$ cat src/rtl/pipe_add_pkg.sv
// rtl/pipe_add_pkg.sv - shared constants for the pipelined N-bit adder
package pipe_add_pkg;

  localparam int PIPE_ADD_DEFAULT_N      = 32;
  localparam int PIPE_ADD_DEFAULT_STAGES = 4;

  // Width of one carry-chain slice.
  function automatic int seg_width(input int n, input int stages);
    return n / stages;
  endfunction

endpackage

$ cat src/rtl/add_seg.sv
// rtl/add_seg.sv - W-bit combinational adder slice
// Ports: a, b (W-bit operands), ci (carry in) -> s (W-bit sum), co (carry out).
module add_seg #(
  parameter int W = 8
) (
  input  logic [W-1:0] a,
  input  logic [W-1:0] b,
  input  logic         ci,
  output logic [W-1:0] s,
  output logic         co
);

  assign {co, s} = {1'b0, a} + {1'b0, b} + {{W{1'b0}}, ci};

endmodule

$ cat src/rtl/pipe_add_n.sv
// rtl/pipe_add_n.sv - N-bit adder/subtractor with the carry chain split over STAGES pipeline stages
// Ports: clk, rst_n (async active-low); in_valid/in_ready, a, b, ci, sub (operand side);
//        out_valid/out_ready, s, co (result side); ovf only when PIPE_ADD_OVF_EN is defined.
// Optional feature macro: PIPE_ADD_OVF_EN adds the pipelined signed-overflow output ovf.
module pipe_add_n
  import pipe_add_pkg::*;
#(
  parameter int N      = PIPE_ADD_DEFAULT_N,
  parameter int STAGES = PIPE_ADD_DEFAULT_STAGES
) (
  input  logic         clk,
  input  logic         rst_n,
  input  logic         in_valid,
  output logic         in_ready,
  input  logic [N-1:0] a,
  input  logic [N-1:0] b,
  input  logic         ci,
  input  logic         sub,
  output logic         out_valid,
  input  logic         out_ready,
  output logic [N-1:0] s,
  output logic         co
`ifdef PIPE_ADD_OVF_EN
  ,
  output logic         ovf
`endif
);

  localparam int W = seg_width(N, STAGES);

  // One global enable: the whole pipe moves together or holds together,
  // so in_ready never depends on in_valid.
  logic         adv;
  logic [N-1:0] b_eff;

  assign adv      = !out_valid || out_ready;
  assign in_ready = adv;
  assign b_eff    = sub ? ~b : b;

  for (genvar k = 0; k < STAGES; k++) begin : g_stg
    // RW: operand bits still unprocessed entering stage k; HI: those left after it.
    localparam int RW = N - k * W;
    localparam int HI = RW - W;

    logic [RW-1:0]        src_a;
    logic [RW-1:0]        src_b;
    logic                 src_c;
    logic                 src_v;
    logic [W-1:0]         seg_s;
    logic                 seg_co;
    logic [(k+1)*W-1:0]   s_d;
    logic [(k+1)*W-1:0]   s_q;
    logic                 c_q;
    logic                 v_q;

    if (k == 0) begin : g_head
      assign src_a = a;
      assign src_b = b_eff;
      assign src_c = ci;
      assign src_v = in_valid;
      assign s_d   = seg_s;
    end else begin : g_body
      assign src_a = g_stg[k-1].g_fwd.a_q;
      assign src_b = g_stg[k-1].g_fwd.b_q;
      assign src_c = g_stg[k-1].c_q;
      assign src_v = g_stg[k-1].v_q;
      // Completed lower slices ride along so the final word is coherent.
      assign s_d   = {seg_s, g_stg[k-1].s_q};
    end

    add_seg #(.W(W)) u_seg (
      .a  (src_a[W-1:0]),
      .b  (src_b[W-1:0]),
      .ci (src_c),
      .s  (seg_s),
      .co (seg_co)
    );

    always_ff @(posedge clk or negedge rst_n) begin
      if (!rst_n) begin
        v_q <= 1'b0;
        c_q <= 1'b0;
        s_q <= '0;
      end else if (adv) begin
        v_q <= src_v;
        c_q <= seg_co;
        s_q <= s_d;
      end
    end

    // Upper operand slices not yet added are delayed to meet their carry.
    if (HI > 0) begin : g_fwd
      logic [HI-1:0] a_q;
      logic [HI-1:0] b_q;

      always_ff @(posedge clk or negedge rst_n) begin
        if (!rst_n) begin
          a_q <= '0;
          b_q <= '0;
        end else if (adv) begin
          a_q <= src_a[RW-1:W];
          b_q <= src_b[RW-1:W];
        end
      end
    end
  end

  assign out_valid = g_stg[STAGES-1].v_q;
  assign s         = g_stg[STAGES-1].s_q;
  assign co        = g_stg[STAGES-1].c_q;

`ifdef PIPE_ADD_OVF_EN
  // Carry into the MSB is recovered from the top slice's sum bit.
  logic msb_cin;
  logic ovf_q;

  assign msb_cin = g_stg[STAGES-1].src_a[W-1] ^ g_stg[STAGES-1].src_b[W-1]
                 ^ g_stg[STAGES-1].seg_s[W-1];

  always_ff @(posedge clk or negedge rst_n) begin
    if (!rst_n) begin
      ovf_q <= 1'b0;
    end else if (adv) begin
      ovf_q <= msb_cin ^ g_stg[STAGES-1].seg_co;
    end
  end

  assign ovf = ovf_q;
`endif

endmodule

$ cat config.mk
export PLATFORM = asap7
export DESIGN_NAME = pipe_add_n
export DESIGN_NICKNAME = d
export VERILOG_FILES = /design/src/rtl/pipe_add_pkg.sv /design/src/rtl/add_seg.sv /design/src/rtl/pipe_add_n.sv
export SDC_FILE = /design/constraint.sdc
export NUM_CORES = 1
export LEC_CHECK = 0
export ABC_AREA = 1
export BUFFER_PORTS_ARGS = -buffer_cell BUFx4_ASAP7_75t_R
export CAP_MARGIN = 10
export CORE_ASPECT_RATIO = 1.2
export CORE_UTILIZATION = 52
export CORNER = BC
export CTS_BUF_LIST = BUFx8_ASAP7_75t_R
export CTS_CLUSTER_DIAMETER = 10
export DETAILED_ROUTE_END_ITERATION = 10
export PLACE_DENSITY_LB_ADDON = 0.05
export REMOVE_ABC_BUFFERS = 1
export SYNTH_ARGS = -nofsm -noshare
export SYNTH_HDL_FRONTEND = slang
export SYNTH_HIERARCHICAL = 1
export SYNTH_MINIMUM_KEEP_SIZE = 0
export SYNTH_SLANG_ARGS = --single-unit
$ cat constraint.sdc
# times in ps, capacitances in fF
create_clock -name clk -period 405 [get_ports clk]
set_input_delay 20.25 -clock clk [delete_from_list [all_inputs] [get_ports clk]]
set_output_delay 20.25 -clock clk [all_outputs]
set_load 5 [all_outputs]
==> results of run 1 <==
==> how the worst min path moves through the flow <==
stage	from	end	slack (ps)	depth (start not counted)
global route	b[16]	g_stg[0].g_fwd.b_q[8]	2	4
global placement	a[19]	g_stg[0].g_fwd.a_q[11]	36	3
detailed placement	a[19]	g_stg[0].g_fwd.a_q[11]	37	3
floorplan	rst_n	co	3	0
finish	rst_n	g_stg[2].g_fwd.a_q[7]	5	3
CTS	rst_n	g_stg[2].g_fwd.a_q[7]	2	2
==> power groups by stage <==
stage	Sequential (mW)	Clock [mW]	Combinational [mW]
2_1_floorplan	1.36	0	2.12
3_3_place_gp	1.32	0	2.26
3_5_place_dp	1.33	0	2.27
4_1_cts	1.31	0.460	2.30
5_1_grt	1.32	0.478	2.40
6_report	1.31	0.451	2.29
==> layout make-up <==
cell class	instances	area, sq um
tie	184	8.05
multi-input combinational	668	77.2
timing repair buffer	189	17.3
inverter	188	8.44
tap	140	4.08
clock inverter	12	0.787
sequential	184	69.8
clock buffer	18	3.15
fill	1665	113
==> placed cells by master (no fill, tap or decap), types with 11 or more instances in the layout <==
cell type	synthesis	layout
XNOR2x1	14	14
XNOR2x2	29	29
INVx1	179	183
AOI21x1	23	23
NOR2x1	53	53
BUFx8	0	18
NAND3x1	11	11
BUFx4	0	104
BUFx2	21	76
OAI21x1	277	277
NAND2x1	171	171
NAND2x2	13	13
DFFASRHQNx1	184	184
XOR2x2	44	44
TIEHIx1	1	184
==> routing by layer <==
layer	vias up	share of wire	global-route usage
M7	-	0	0
M6	0	0	0
M5	0	0.028	0.0208
M4	64	0.063	0.0227
M3	323	0.52	0.178
M2	5380	0.38	0.190
M1	3820	-	-
==> cell families after synthesis <==
group | synth area share
AOI/OAI and AO/OA | 0.223
xor gates and xnor gates | 0.0928
and+or+nand+nor | 0.156
DFF | 0.436
adders and majority gates | 0.0102
other | 0.000273
buffers and inverters | 0.0816
==> through the flow <==
step | setup TNS [ps] | util
CTS | 0 | 0.624
global placement | 0 | 0.593
finish | 0 | 0.625
global route | 0 | 0.625
detailed placement | 0 | 0.593
floorplan | -103963 | -
==> state kept, by name, summed over array words and instances, names as in the netlist <==
signal           count
s                   32
g_stg.s_q           48
g_stg.v_q            3
co                   1
g_stg.g_fwd.a_q     48
out_valid            1
g_stg.c_q            3
g_stg.g_fwd.b_q     48
==> worst min-delay path: cells and delay by family <==
kind | cells | cell delay [ps]
buffers and inverters | 3 | 57
==> qor.yml, run 1 <==
worst_setup_path:
  arrival_ps: 329
  worst-path-stages: 4
  worstSetupStartpoint: "out_valid"
  required_ps: 444
  cp_cell_sequence: "NOR2x2 > BUFx6f > NAND2x1 > OAI21x1"
  critPathLaunchType: "register"
  critPathCapture: "s[16]"
  cp.buffers_inverters: 1
  cp_top_family: "simple AND/OR/NAND/NOR gates"
  r2r-start: "out_valid"
  cpMaxStageDelayCell: "DFFASRHQNx1"
  critical_path_class: "register to register"
  critical_path.endpoint_type: "register"
  reg2reg_slack_ps: 115
  rr_worst_depth: 4
  path_max_fanout: 86
  cp_slowest_stage_delay_ps: 53
  reg2reg_to: "s[16]"
detailed_routing:
  drcViolationCount: 0
  vias_per_cell: 6.06
  routed_wl_mm: 2.49
  first_pass_iters: 4
  ant_nets: 0
  wl_m2_um: 959
  drt_iter0_drc: 143
  wl_m4_um: 158
  route.vias.total: 9587
  wl_per_cell_um: 1.57
  wl_m3_mm: 1.31
floorplanning:
  start_util: 0.530
  coreArea_sq_um: 302
  ios: 105
  die_h_um: 21.2
  rows: 70
  die_area_sq_um: 382
  die_x_um: 18.0
job:
  max_cap_violations: 0
timing:
  maxSlewViolCount: 0
  fin_crit_sh: 0.717
  fin_skew_ps: 4.21
  hold_violations: 0
  fmax_ghz: 3.44
  fin_ws_ps: 115
  rsz0062_at_grt: "false"
  slew_headroom: 0.0835
  setup_violations: 0
  fin_crit_ps: 290
  hold_slack_ps: 4.66
  worstMarginPinSlew_ps: 293
yosys:
  synth-main-ff-cell: "DFFASRHQNx1"
  synthCells: 1092
  async_flop_share: 1.00
  synth.distinct_cells: 25
  synth_common_cells: "OAI21x1 (277), DFFASRHQNx1 (184), INVx1 (179)"
  yosysMostFrequentCell: "OAI21x1"
  yosysSeqAreaShare: 0.436
  synth_top_area_frac: 0.436
  synth_area_leaders: "DFFASRHQNx1 (44%), OAI21x1 (20%), NAND2x1 (9.3%)"
  syn_area_sq_um: 160
  yosys_register_bits: 184
  synth_top_area_cell: "DFFASRHQNx1"
  ys_warn_count: 36
  avgSynthCellArea_sq_um: 0.147
power_and_ir_drop:
  power_frac_comb: 0.566
  intPower_mw: 2.22
  swShare: 0.451
  seqPwrFrac: 0.323
  p_per_area_mw_per_mm2: 21400
  clkPwrFrac: 0.112
  p_leak_nw: 90.0
  power_switching_mw: 1.83
  power_mw: 4.05
  ir_drop_mv: 11.6
clocking:
  post-cts-setup-buffer-count: 0
  postCtsHoldBufs: 75
  cts_tree: "done"
  cts_resized: 0
  numCtsBuffers: 17
  h-tree-depth: 4
  worstSkewPairLatency_ps: 50
  cts-root-buf: "BUFx8"
  clockBufferDepth: 2
  path_clk_slew_ps: 15
  cts_sinks: 184
placed_design:
  hpwlAfterDp_mm: 1.74
  dpl.cell_count: 1477
  portBuffers: 104
  placed_area_sq_um: 179
  dp_slack_ps: 117
  place_congestion: 0.521
final_layout:
  postLayoutCellArea_sq_um: 189
  diodes: 0
  drive_gt1_frac: 0.224
  nNetsFinal: 1510
  syn_to_final_growth_pct: 17.9
  stdcell_count: 1583
global_route:
  overflow: 0
  grt_use_total: 0.0842
  grt_pass1_wl_mm: 4.32
  grt_pass1_vias: 9309
  grt_max_degree: 87
status:
  status: "finished, final reports clean"
hold_path:
  min_path_type: "input pin to async pin"
Power figures use the tool's default switching activity.
==> inputs of run 2 (changes only) <==
--- a/config.mk
+++ b/config.mk
@@ -5,7 +5,7 @@
 export SDC_FILE = /design/constraint.sdc
 export NUM_CORES = 1
 export LEC_CHECK = 0
-export ABC_AREA = 1
+export ABC_AREA = 0
 export BUFFER_PORTS_ARGS = -buffer_cell BUFx4_ASAP7_75t_R
 export CAP_MARGIN = 10
 export CORE_ASPECT_RATIO = 1.2
==> constraint.sdc (replaced) <==
# times in ps, capacitances in fF
create_clock -name clk -period 240 [get_ports clk]
set_input_delay 12 -clock clk [delete_from_list [all_inputs] [get_ports clk]]
set_output_delay 12 -clock clk [all_outputs]
set_load 5 [all_outputs]
==> run 2 against run 1 <==
  * First-iteration DRC count is 83% higher
  * Clock skew is 0.48 ps lower
  * Non-clock buffer count is 52 higher
  * Critical path type unchanged
  * Synthesized area is 8.7% lower
  * Synthesized cell count is 13% lower
  * Setup slack worse by 120 ps
  * The run now ends with negative setup slack unresolved
  * Count of clock-buffer cells in the layout is 1 higher
  * Critical endpoint is now g_stg[1].s_q[14]
  * Wire length is 2.4% higher
  * Global-route usage is 0.76 points higher
==> qor.yml, run 2 <==
clocking:
  clockBufferDepth: 2
  path_clk_slew_ps: 15
  numCtsBuffers: 17
  worstSkewPairLatency_ps: 49
  cts_sinks: 184
  h-tree-depth: 4
  cts_tree: "done"
  cts-root-buf: "BUFx8"
floorplanning:
  ios: 105
  rows: 67
  die_area_sq_um: 352
  start_util: 0.530
  die_h_um: 20.4
  die_x_um: 17.3
  coreArea_sq_um: 275
timing:
  rsz0062_at_grt: "true"
  setup_violations: 4
  hold_slack_ps: 2.08
  worstMarginPinSlew_ps: 154
  maxSlewViolCount: 0
  fin_skew_ps: 3.74
  tns_ps: -4.78
  hold_violations: 0
  fmax_ghz: 4.11
  slew_headroom: 0.519
  fin_crit_ps: 244
  fin_crit_sh: 1.01
  fin_ws_ps: -3.57
yosys:
  yosys_register_bits: 184
  async_flop_share: 1.00
  synthCells: 955
  synth-main-ff-cell: "DFFASRHQNx1"
  ys_warn_count: 36
  yosysSeqAreaShare: 0.478
  synth.distinct_cells: 34
  avgSynthCellArea_sq_um: 0.153
  synth_area_leaders: "DFFASRHQNx1 (48%), OA21x2 (11%), OAI21x1 (6.4%)"
  synth_top_area_cell: "DFFASRHQNx1"
  yosysMostFrequentCell: "DFFASRHQNx1"
  synth_common_cells: "DFFASRHQNx1 (184), OA21x2 (159), INVx1 (137)"
  synth_top_area_frac: 0.478
  syn_area_sq_um: 146
final_layout:
  fillCellCount: 1511
  layout_common_cells: "DFFASRHQNx1 (184), TIEHIx1 (184), OA21x2 (159)"
  diodes: 0
  postLayoutCellArea_sq_um: 179
  drive_gt1_frac: 0.430
  nNetsFinal: 1411
  reg_top3: "g_stg.g_fwd.a_q (48), g_stg.g_fwd.b_q (48), g_stg.s_q (48)"
  syn_to_final_growth_pct: 22.4
global_route:
  grt_use_total: 0.0918
  grt_pass1_wl_mm: 4.32
  grtUsagem2: 0.196
  m4_usage: 0.0264
  overflow: 0
  grt.busiest_layer: "M3"
  use_m3: 0.203
  grt_pass1_vias: 9438
  grt_max_degree: 128
detailed_routing:
  routed_wl_mm: 2.55
  route.vias.total: 9563
  first_pass_iters: 3
  wl_per_cell_um: 1.72
  drt_iter0_drc: 262
  ant_nets: 0
  drcViolationCount: 0
  vias_per_cell: 6.47
worst_setup_path:
  critPathLaunchType: "register"
  required_ps: 274
  arrival_ps: 277
  critical_path_class: "register to register"
  cpMaxStageDelayCell: "DFFASRHQNx1"
  path_max_fanout: 2
  cp_slowest_stage_delay_ps: 46
  critical_path.endpoint_type: "register"
  cp_cell_sequence: "INVx2 > FAx1 > INVx3 > FAx1 > INVx1 > MAJx2 > MAJx2 > AO21x1 > XOR2x2 > OA21x2 > AO21x1"
placed_design:
  placed_area_sq_um: 167
  portBuffers: 104
  place_congestion: 0.532
  hpwlAfterDp_mm: 1.64
power_and_ir_drop:
  p_leak_nw: 89.5
  power_mw: 6.68
  ir_drop_mv: 11.6
  p_per_area_mw_per_mm2: 37400
job:
  max_cap_violations: 0
hold_path:
  min_path_type: "input pin to register"
status:
  violations: "negative setup slack"
  status: "complete, but fails checks"
[run 2: final cells by class]
type,count,area [sq um],area share
Timing Repair Buffer,241,22.1,0.124
Sequential cell,184,69.8,0.390
Multi-Input combinational cell,562,64.3,0.359
Inverter,143,6.47,0.0362
Tie cell,184,8.05,0.0450
Clock buffer,19,3.32,0.0186
Clock inverter,12,0.919,0.00514
Tap cell,134,3.91,0.0219
[run 2: worst max-delay path: cells and delay by family (launching register included)]
family	cells	cell delay [ps]
compound gates	3	42
buf+inv	3	30
fa+ha+maj	4	85
flops	1	46
xor+xnor	1	23
[run 2: worst paths after layout]
check,from,endpoint,slack (ps),depth (start not counted)
worst max-delay path,g_stg[0].g_fwd.b_q[0],g_stg[1].s_q[14],-4,11
worst min-delay path,a[16],g_stg[0].g_fwd.a_q[8],2,4
worst max register to register,g_stg[0].g_fwd.b_q[0],g_stg[1].s_q[14],-4,11
worst min register to register,g_stg[2].v_q,out_valid,39,1
max in group asynchronous,rst_n,g_stg[2].g_fwd.a_q[0],154,4
min in group asynchronous,rst_n,g_stg[1].g_fwd.a_q[1],6,3
[run 2: logic make-up (layout without fill, tap and decap cells)]
group,count (synthesis),in the layout,synth area share
AND/OR/NAND/NOR,80,80,0.0513
AO/OA/AOI/OAI,369,369,0.267
XOR/XNOR,78,78,0.0861
flip-flops,184,184,0.478
adder cells (fa/ha/maj),35,35,0.0354
other,1,184,0.000300
buffers and inverters,208,415,0.0819
[run 2: power by group]
| group | internal (mW) | total, mW | switching [mW] |
|---|---|---|---|
| clock | 0.382 | 0.805 | 0.423 |
| combinational | 1.98 | 3.67 | 1.69 |
| sequential | 1.90 | 2.21 | 0.308 |
| total | 4.26 | 6.68 | 2.42 |
[run 2: routing by layer]
metal	share of wire	routed length, um
M7	0	0
M6	0	0
M5	0.024	62
M4	0.067	171
M3	0.54	1380
M2	0.37	936
[run 2: per-stage QoR]
stage	setup WS [ps]	cells	util
after floorplan	-872	1073	-
after global placement	-1.09	1341	0.605
after detailed placement	-1.73	1341	0.605
after CTS	-3.40	1475	0.648
after global routing	-13.2	1479	0.649
final	-3.57	1479	0.649
[run 2: timing repair]
action                                  CTS  global route
pin swaps                                 7            10
endpoints found under the setup margin    7            10
resized for setup                         4             2
hold endpoints to repair                114             1
setup buffers                             5             3
hold buffers                             98             1
==> inputs of run 3 (changes only) <==
--- a/config.mk
+++ b/config.mk
@@ -14,8 +14,10 @@
 export CTS_BUF_LIST = BUFx8_ASAP7_75t_R
 export CTS_CLUSTER_DIAMETER = 10
 export DETAILED_ROUTE_END_ITERATION = 10
+export MAX_ROUTING_LAYER = M5
 export PLACE_DENSITY_LB_ADDON = 0.05
 export REMOVE_ABC_BUFFERS = 1
+export SLEW_MARGIN = 25
 export SYNTH_ARGS = -nofsm -noshare
 export SYNTH_HDL_FRONTEND = slang
 export SYNTH_HIERARCHICAL = 1
==> run 3 against run 2 <==
  * Via count decreased by 1.2%
  * Critical path depth down 8
  * Largest power group unchanged
  * Die area did not move
  * First-iteration DRC count fell by 4.6%
  * Highest routed layer unchanged
  * Sequential power is essentially flat
  * Clock power rose by 2%
  * The flow still finishes with violations (negative setup slack)
  * Worst hold slack worse by 0.064 ps
==> qor.yml, run 3 (same netlist as run 2, synthesis figures left out) <==
status:
  status: "complete, but fails checks"
  violations: "negative setup slack"
detailed_routing:
  wl_m3_mm: 1.34
  first_pass_iters: 4
  drcViolationCount: 0
  drt_iter0_drc: 250
  ant_nets: 0
  route.vias.total: 9451
  wl_per_cell_um: 1.69
  wl_m4_um: 148
  routed_wl_mm: 2.50
  vias_per_cell: 6.40
  wl_m2_um: 954
  maxUsedRoutingLayer: "M5"
power_and_ir_drop:
  p_per_area_mw_per_mm2: 37200
  ir_drop_mv: 17.8
  p_leak_nw: 89.5
worst_setup_path:
  r2r-start: "out_valid"
  cp_slowest_stage_delay_ps: 58
  critPathLaunchType: "register"
  required_ps: 275
  cp_cell_sequence: "BUFx24 > OR3x1 > OAI21x1"
  critical_path_class: "register to register"
  rr_worst_depth: 3
  worstSetupStartpoint: "out_valid"
  cpMaxStageDelayCell: "OR3x1"
  reg2reg_slack_ps: -25
  critical_path.endpoint_type: "register"
  arrival_ps: 300
  path_max_fanout: 184
global_route:
  grt_pass1_wl_mm: 4.29
  grt_pass1_vias: 9443
  grt_max_degree: 185
  grt_use_total: 0.119
  overflow: 0
timing:
  fmax_ghz: 3.77
  fin_crit_ps: 265
  hold_violations: 0
  hold_slack_ps: 2.02
  fin_crit_sh: 1.10
  fin_skew_ps: 4.66
  maxSlewViolCount: 0
  rsz0062_at_grt: "true"
  setup_violations: 60
  worstMarginPinSlew_ps: 280
  fin_ws_ps: -25.2
  slew_headroom: 0.125
job:
  max_cap_violations: 0
placed_design:
  hpwlAfterDp_mm: 1.60
  placed_area_sq_um: 167
  place_congestion: 0.572
  portBuffers: 104
  dpl.cell_count: 1338
floorplanning:
  rows: 67
  start_util: 0.530
  ios: 105
  die_area_sq_um: 352
  coreArea_sq_um: 275
  die_h_um: 20.4
  die_x_um: 17.3
final_layout:
  syn_to_final_growth_pct: 22.7
  nNetsFinal: 1407
  diodes: 0
  layout_common_cells: "DFFASRHQNx1 (184), TIEHIx1 (184), OA21x2 (159)"
  drive_gt1_frac: 0.429
  fillCellCount: 1493
  fin_util: 0.650
  register_area_sq_um: 69.8
  stdcell_count: 1476
  reg_top3: "g_stg.g_fwd.a_q (48), g_stg.g_fwd.b_q (48), g_stg.s_q (48)"
  multiInputGateArea_sq_um: 64.3
  postLayoutCellArea_sq_um: 179
clocking:
  numCtsBuffers: 17
  cts-root-buf: "BUFx8"
  h-tree-depth: 4
  path_clk_slew_ps: 16
  clockBufferDepth: 2
  cts_tree: "done"
  cts_sinks: 184
  worstSkewPairLatency_ps: 51
hold_path:
  min_path_type: "input pin to async pin"
run 3: path summary, 6_finish.rpt:
kind,end
max in group asynchronous,s[13]
min in group clk,g_stg[2].s_q[3]
max,g_stg[0].g_fwd.b_q[2]
min reg2reg,out_valid
min,g_stg[1].g_fwd.a_q[6]
max reg2reg,g_stg[0].g_fwd.b_q[2]
run 3: area by class of cell:
cell class,instances,area share
Clock buffer,18,0.0176
Sequential cell,184,0.389
Tie cell,184,0.0449
Tap cell,134,0.0218
Multi-Input combinational cell,562,0.359
Timing Repair Buffer,237,0.122
Clock inverter,14,0.00911
Inverter,143,0.0362
run 3: through the flow:
stage / TNS [ps] / power [mW] / worst slack [ps]
detailed placement: -2.11 / 5.82 / -2.11
finish: -706 / 6.67 / -25.2
CTS: -4.44 / 6.68 / -2.34
global route: -56.9 / 6.90 / -9.52
floorplan: -139649 / 4.00 / -872
global placement: -0.735 / 5.79 / -0.735
run 3: what timing repair did:
action                                 4_1_cts  5_1_grt
endpoints found under the hold margin      105        1
gates resized for setup                      4        3
pin swaps                                    6        6
hold buffers                               101        1
setup endpoints to repair                    8        9
setup buffers                                2        2
run 3: power by group:
part / internal (mW) / switching (mW) / total, mW
Sequential: 1.90 / 0.306 / 2.20
Combinational: 1.97 / 1.68 / 3.65
Clock: 0.374 / 0.446 / 0.820
run 3: worst max-delay path: cells and delay by family, from the launching register on:
kind	cells	cell delay, ps
simple gates	1	58
flops	1	57
buf+inv	1	41
compound gates	1	7
run 3: layer usage:
layer,up-vias,track usage
M1,3669,-
M2,5357,0.200
M3,357,0.201
M4,68,0.0215
M5,0,0.0198
M6,0,-
M7,-,-
